### src/rtl/frame_align_pkg.sv
// Shared constants and types for the receive-side frame aligner.
package frame_align_pkg;

  localparam int ROWS       = 4;
  localparam int COLS       = 1041;
  localparam int FRAME_LEN  = ROWS * COLS;
  localparam int FAS_LEN    = 6;
  localparam int MISS_LIMIT = 5;
  localparam int POS_W      = $clog2(FRAME_LEN);
  localparam int MISS_W     = $clog2(MISS_LIMIT + 1);

  // First FAS byte sits in the MSBs.
  localparam logic [8*FAS_LEN-1:0] FAS = 48'hF6F6F6282828;

  typedef enum logic [1:0] {
    HUNT    = 2'd0,
    PRESYNC = 2'd1,
    SYNC    = 2'd2
  } state_e;

  typedef logic [POS_W-1:0] pos_t;

endpackage

### src/rtl/frame_align_fas_det.sv
// FAS detector: keeps the previous FAS_LEN-1 valid bytes and flags a hit when
// they, together with the current byte, form the alignment pattern.
module frame_align_fas_det
  import frame_align_pkg::*;
(
  input  logic       i_clk,
  input  logic       i_rst,
  input  logic [7:0] i_data,
  input  logic       i_valid,
  output logic       o_hit
);

  localparam int HIST_W = 8 * (FAS_LEN - 1);

  logic [HIST_W-1:0]    hist_q, hist_d;
  logic [8*FAS_LEN-1:0] window;

  always_comb begin
    window = {hist_q, i_data};
    hist_d = i_valid ? window[HIST_W-1:0] : hist_q;
    o_hit  = i_valid && (window == FAS);
  end

  always_ff @(posedge i_clk) begin
    if (i_rst) begin
      hist_q <= '0;
    end else begin
      hist_q <= hist_d;
    end
  end

endmodule

### src/rtl/frame_align.sv
// Frame aligner: hunts for the FAS, confirms it one frame later, then forwards
// whole frames only, dropping back to hunting after repeated FAS misses.
module frame_align
  import frame_align_pkg::*;
(
  input  logic       i_clk,
  input  logic       i_rst,
  input  logic [7:0] i_data,
  input  logic       i_valid,
  output logic [7:0] o_data,
  output logic       o_valid,
  output logic       o_sof,
  output logic       o_locked,
  output logic       o_resync
);

  localparam pos_t              POS_CHK   = pos_t'(FAS_LEN - 1);
  localparam pos_t              POS_AFTER = pos_t'(FAS_LEN);
  localparam pos_t              POS_LAST  = pos_t'(FRAME_LEN - 1);
  localparam logic [MISS_W-1:0] MISS_LAST = MISS_W'(MISS_LIMIT - 1);
  localparam logic [MISS_W-1:0] MISS_SAT  = MISS_W'(MISS_LIMIT);

  state_e            state_q, state_d;
  pos_t              pos_q, pos_d;
  logic [MISS_W-1:0] miss_q, miss_d;
  logic              emit_q, emit_d;
  logic [7:0]        data_q, data_d;
  logic              valid_q, valid_d;
  logic              sof_q, sof_d;
  logic              resync_q, resync_d;

  logic hit;
  logic at_chk;
  logic lose;
  logic emit_set;

  frame_align_fas_det u_fas_det (
    .i_clk   (i_clk),
    .i_rst   (i_rst),
    .i_data  (i_data),
    .i_valid (i_valid),
    .o_hit   (hit)
  );

  assign at_chk   = (pos_q == POS_CHK);
  assign lose     = i_valid && (state_q == SYNC) && at_chk && !hit && (miss_q >= MISS_LAST);
  // The partial frame in flight at SYNC entry is skipped: emission starts at pos 0.
  assign emit_set = i_valid && (state_q == SYNC) && (pos_q == '0) && !emit_q;

  always_ff @(posedge i_clk) begin
    if (i_rst) begin
      state_q <= HUNT;
    end else begin
      state_q <= state_d;
    end
  end

  always_comb begin
    state_d = state_q;
    if (i_valid) begin
      unique case (state_q)
        HUNT:    if (hit) state_d = PRESYNC;
        PRESYNC: if (at_chk) state_d = hit ? SYNC : HUNT;
        SYNC:    if (lose) state_d = HUNT;
        default: state_d = HUNT;
      endcase
    end
  end

  always_comb begin
    pos_d  = pos_q;
    miss_d = miss_q;
    emit_d = emit_q;
    if (i_valid) begin
      if (state_q == HUNT) begin
        pos_d = hit ? POS_AFTER : '0;
      end else if (state_d == HUNT) begin
        pos_d = '0;
      end else begin
        pos_d = (pos_q == POS_LAST) ? '0 : pos_q + 1'b1;
      end

      if (state_d == HUNT) begin
        miss_d = '0;
      end else if (at_chk && hit) begin
        miss_d = '0;
      end else if (at_chk && (state_q == SYNC)) begin
        miss_d = (miss_q >= MISS_SAT) ? miss_q : miss_q + 1'b1;
      end

      emit_d = lose ? 1'b0 : (emit_q | emit_set);
    end
  end

  always_comb begin
    data_d   = i_data;
    valid_d  = i_valid && (emit_q || emit_set);
    sof_d    = valid_d && (pos_q == '0);
    resync_d = lose;
  end

  always_ff @(posedge i_clk) begin
    if (i_rst) begin
      pos_q    <= '0;
      miss_q   <= '0;
      emit_q   <= 1'b0;
      data_q   <= '0;
      valid_q  <= 1'b0;
      sof_q    <= 1'b0;
      resync_q <= 1'b0;
    end else begin
      pos_q    <= pos_d;
      miss_q   <= miss_d;
      emit_q   <= emit_d;
      data_q   <= data_d;
      valid_q  <= valid_d;
      sof_q    <= sof_d;
      resync_q <= resync_d;
    end
  end

  assign o_data   = data_q;
  assign o_valid  = valid_q;
  assign o_sof    = sof_q;
  assign o_resync = resync_q;
  assign o_locked = (state_q == SYNC);

endmodule
### config.mk
export PLATFORM = asap7
export DESIGN_NAME = frame_align
export DESIGN_NICKNAME = d
export VERILOG_FILES = /design/src/rtl/frame_align_pkg.sv /design/src/rtl/frame_align_fas_det.sv /design/src/rtl/frame_align.sv
export SDC_FILE = /design/constraint.sdc
export NUM_CORES = 1
export LEC_CHECK = 0
export BUFFER_PORTS_ARGS = -buffer_cell BUFx2_ASAP7_75t_R
export CAP_MARGIN = 20
export CORE_MARGIN = 1
export CORE_UTILIZATION = 36
export CORNER = TC
export DETAILED_ROUTE_END_ITERATION = 7
export GPL_TIMING_DRIVEN = 1
export HOLD_SLACK_MARGIN = 6.0
export PLACE_DENSITY_LB_ADDON = 0.05
export SYNTH_ARGS = -nofsm -noshare
export SYNTH_HDL_FRONTEND = slang
export SYNTH_SLANG_ARGS = --single-unit
### constraint.sdc
# times in ps, capacitances in fF
create_clock -name i_clk -period 490 [get_ports i_clk]
set_clock_uncertainty 10 [all_clocks]
set_input_delay 49 -clock i_clk [delete_from_list [all_inputs] [get_ports i_clk]]
set_output_delay 49 -clock i_clk [all_outputs]
set_load 5 [all_outputs]
Word level (Yosys, flattened, before mapping)
Index checks and enable logic that the tools add are counted.

Register bits: 70. Bits in latches: 0. Bits in writable memories: 0. Bits in read-only memories: 0. Input port bits: 11. Output and inout bits: 12. Word-level logic and storage cells: 54. Memories kept: 0.

Add/sub/neg operators: 2. Multiply operators: 0. Div/mod/pow operators: 0. Order comparisons: 2. Equal/unequal tests: 6. Shift-type cells: 0. Muxes and demuxes: 15. Bitwise operators: 1. Reduce and logical (&&, ||, !) cells: 19.

Operators with widths (number): $eq A48 B48 Y1 const B (1); $mux W13 (3); $mux W3 (5); $add A13 B1 Y13 const B (1); $eq A13 B13 Y1 const B (1); $eq A13 B3 Y1 const B (1); $logic_not A13 Y1 (1); $logic_and A1 B1 Y1 (11); $mux W2 (5); $ge A3 B3 Y1 const B (2); $pmux W2 S3 (1); $logic_not A2 Y1 (2); $add A3 B1 Y3 const B (1); $ne A3 B3 Y1 const B (1); $reduce_and A3 Y1 (1); $reduce_bool A3 Y1 (1); $eq A2 B1 Y1 const B (1); $eq A2 B2 Y1 const B (1); $logic_not A1 Y1 (2); $logic_or A1 B1 Y1 (1); $mux W1 (1); $or A1 B1 Y1 (1).

Depth between registers and ports, before layout
Depth in word-level cells: 11. Gate-level depth with buffers: 9. Gate-level depth less buffers: 7.

Modules after synthesis
Synthesis repeated with hierarchy kept, for this count alone.

Cells, all modules: 348. Area, all modules: 45.256 sq um.

Modules (own cells, without submodules): frame_align_fas_det (instances 1, cells each 175, area each 23.809 sq um, sequential area each 11.664 sq um); frame_align (instances 1, cells each 173, area each 21.447 sq um, sequential area each 8.748 sq um).

Worst setup path after synthesis
Ideal clock, no wire load.

Path type: reg-to-reg. Start: register pos_q[0]. End: register pos_q[12]. Setup time: 14.4 ps. Arrival: 342.0 ps. Data required time: 465.6 ps. Setup slack: 123.6 ps. Stages on the path, launching flop included: 8. Path buffers: 0. Clock period less this slack: 366.4 ps. Path through: DFFHQNx1 > OR3x1 > OR5x1 > OR3x1 > OR3x1 > OR3x1 > XOR2x2 > AND2x4.

Longest elaborated chain between the ends: 10. Elaborated cells on any way between the ends: 14. Those cells by class: add/sub (1); eq/ne (2); mux (7); reduce/logical (4).

RTL lines: start, declared (line frame_align.sv:24) `pos_t pos_q, pos_d;`; start signal, assigned (line frame_align.sv:112) `pos_q <= pos_d;`; $eq A13 B3 Y1 (line frame_align.sv:45) `assign at_chk = (pos_q == POS_CHK);`; $logic_and A1 B1 Y1 (3 in series) (line frame_align.sv:46) `assign lose = i_valid && (state_q == SYNC) && at_chk && !hit && (miss_q >= MISS_LAST);`; $mux W2 (line frame_align.sv:64) `SYNC: if (lose) state_d = HUNT;`; $pmux W2 S3 (line frame_align.sv:61) `unique case (state_q)`; $mux W2 (line frame_align.sv:60) `if (i_valid) begin`; $logic_not A2 Y1 (line frame_align.sv:77) `end else if (state_d == HUNT) begin`; $mux W13 * (line frame_align.sv:77); $mux W13 * (line frame_align.sv:75) `if (state_q == HUNT) begin`.

Every way passes the cells marked *; elsewhere a longest branch is shown, timed or not. A chain may end at the register's enable or synchronous reset.

Worst setup path in the final report
Ends and elaborated chain as after synthesis.

==> summary.md <==
| Metric | Value |
|---|---|
| Outcome | finished clean |
| TNS Setup | 0 ps |
| Proportion of power drawn by the clock network | 0.399 |
| Overall power | 0.3614 mW |
| GRT Total Usage | 0.06072 |
| Peak VDD IR | between 2 and 2.5 mV |
| Measured slew at the worst slew-check pin | 141.1 ps |
| Final core occ | 0.4168 |
| Dominant cell type by area after synthesis | DFFHQNx1 |
| Design area | between 50 and 60 µm² |
| Synthesis-to-layout area growth | 11.91% |
| Via/cell ratio | around 6.6 |
| Post-route setup slack | 106.7 ps |
| Chip width | about 13 µm |
| Die ar. | about 180 µm² |
| Fin cells | between 400 and 500 |
| Share of the synthesized area in the top cell type | 0.4365 |
| Netlist cell types | 31 |
| Crit-path most repeated cell | OR3x1 |
| Tightest Hold Check Type | primary input to flop |
| Nets | slightly below 400 |
| FF-to-FF setup slack | 107 ps |
| Async set-reset flop share out of synthesis | 0 |
| Period utilization | 0.7823 |
| WP depth | 7 |
| I/O pin count | 23 |
| Residual DRC | 0 |
| Sequential Power Share | 0.506 |
| Crit path launch | pos_q[0] |
| First-pass DRT Iterations | 4 |
| Final Setup Violations | 0 |
| Drt total wl | roughly 840 µm |
| Crit path DAT | 429 ps |
| Fmax | ~2600 MHz |
| Hpwl dp | about 560 µm |
| Synth Cell Area | 46.76 µm² |
| Root Buffer | BUFx4 |
| Crit-path max cell delay | 75 ps |
| Grt total ovfl | 0 |
| Critical Path Start Type | flop |
| Commonest register cell after synthesis | DFFHQNx1 |
| Post-synthesis sequential area ratio | 0.4365 |
| Placed Cells | about 450 |
| Hold Violations, Final | 0 |
| Fraction of layout cells with a size suffix above 1 | 0.3316 |
| Commonest cells after routing, fill and taps aside | DFFHQNx1 (70), INVx1 (51), NAND2x1 (49) |
| Worst Setup Path Type | flop to flop |
| Critical path buffers and inverters | 0 |
| Yosys warnings | 1 |
| Reg2Reg Depth | 7 |
| Lkg Pwr | 44.03 nW |
| CTS buffer count | 9 |
| Worst hold slack | ~15 ps |
| Vias in the first global route | around 3000 |
| Iter 0 DRT Violations | 71 |
| Die height | about 13 µm |
| WL/cell | roughly 1.8 µm |
| Worst Path Required | 535 ps |
| Pint | between 0.2 and 0.3 mW |
| Port bufs | 22 |
| Most common cell after layout, fill and taps aside | DFFHQNx1 |
| Crit-path cells | OR3x1 -> OR5x1 -> OR3x1 -> OR3x1 -> OR3x1 -> XOR2x2 -> AND2x4 |
| Reg2reg start | pos_q[0] |
| Power density cells | approximately 6900 nW/µm² |
| Minimum clock period after layout | about 380 ps |
| Routed Antenna Nets | 0 |
| Setup crit end | pos_q[12] |
| Largest net degree at the start of global routing | 44 |
| Seq cells post-synth | 70 |
| Kind of end point of the critical path | flop |
| Post-Syn Nets | between 300 and 400 |
| TritonCTS clock tree | done |
| CTS resizes | 0 |
| Clk slew on worst S/H paths | ~24 ps |
| Std-Cell Rows | about 40 |
| Maximum buffer depth of the clock tree | 2 |
| Starting Density | 0.3725 |
| Total number of vias | about 3100 |
| Psw | 0.08804 mW |
| Critical Path Fanout Max | 7 |
| RD Place Congestion | a little over 0.5 |
| Number of diodes | 0 |
| Max stage delay cell, worst path | DFFHQNx1 |
| Clk sinks | 70 |
| Core area | around 130 µm² |
| Later-pin clock latency in the skew report | approximately 64 ps |
| Pre-CTS WS | about 110 ps |
| Combinational power share | 0.095 |
| Synth Area per Inst | 0.1288 µm² |
| Max-cap violation count | 0 |
| Largest delay share family, worst path | simple AND/OR/NAND/NOR gates |
| Cell count after synthesis | about 360 |
| H-tree depth | 3 |
| Unrepaired setup endpoints after global routing | no |
| Reg-to-reg critical path endpoint | pos_q[12] |
| First-pass GRT wire length | between 1000 and 1500 µm |
| Final-report max-slew violation count | 0 |
| Slew headroom | 0.5590 |
| Area post-placement | approximately 49 µm² |
| Switching share of power | 0.2436 |
| Top cells by area, synth | DFFHQNx1 (44%), OA211x2 (11%), NAND2x1 (9.2%) |
## cell families (layout without fill, tap and decap cells)
kind of cell	Yosys count	count (layout)	share of synthesized area
AOI/OAI and AO/OA	69	69	0.1721
xor gates and xnor gates	5	5	0.01715
buffers and inverters	74	103	0.08294
DFF	70	70	0.4365
and+or+nand+nor	145	145	0.2912
## worst min path at each step
stage | cells after the start | endpoint | start | slack, ps
CTS | 3 | o_data[2] | i_data[2] | 12
global placement | 2 | pos_q[11] | pos_q[11] | 59
finish | 3 | o_data[4] | i_data[4] | 15
detailed placement | 2 | pos_q[11] | pos_q[11] | 58
global route | 3 | o_data[4] | i_data[4] | 9
floorplan | 1 | o_data[0] | i_data[0] | 46
## flip-flops by register name, indices dropped and copies added (netlist names)
signal and count:
miss_q 3, o_valid 1, state_q 2, emit_q 1
u_fas_det.hist_q 40, o_resync 1, pos_q 13, o_sof 1
o_data 8
## tightest hold or removal path: stages
cell    delay [ps]
BUFx2           15
BUFx2           20
AND2x2          20
## layout make-up
| type | instances | area [µm²] |
|---|---|---|
| inverters | 53 | 2.347 |
| repair buffers | 34 | 2.522 |
| clock buffers | 13 | 1.968 |
| flip-flops and latches | 70 | 20.41 |
| fillers | 660 | 73.21 |
| clock inverters | 3 | 0.2187 |
| well taps | 82 | 2.391 |
| multi-input cells | 219 | 22.47 |
## cells in the mapped netlist, types with 3 or more instances
cell type and instances:
AO32x1 3, NAND2x1 49, OR3x1 16, OR4x1 6, AND3x1 11, BUFx2 20
AO21x1 7, DFFHQNx1 70, NOR2x1 14, AOI21x1 3, OAI21x1 6, OA211x2 44
XOR2x2 4, OR5x1 6, INVx1 52, OR2x2 6, AND4x1 7, AND5x1 8
AND2x2 19
## power by group through the flow
stage / combinational, mW / clock [mW] / sequential, mW
after floorplan: 0.0286 / 0 / 0.189
after detailed placement: 0.0332 / 0 / 0.190
after global routing: 0.0364 / 0.153 / 0.184
after global placement: 0.0332 / 0 / 0.190
final: 0.0343 / 0.144 / 0.183
after CTS: 0.0346 / 0.147 / 0.183
## repair_timing
action / 4_1_cts / 5_1_grt
setup buffers: 0 / 0
endpoints found under the hold margin: 10 / 0
hold buffers: 9 / 0
## per-layer routing
metal  vias to the layer above  part of all wire  wire [µm]  track usage
M5                           0             0.033         28      0.02515
M4                          26             0.046         39      0.02608
M1                        1292                 -          -            -
M7                           -                 0          0            0
M2                        1721              0.43        363       0.1318
M3                          84              0.49        407       0.1156
M6                           0                 0          0            0
(Power assumes the default switching activity.)
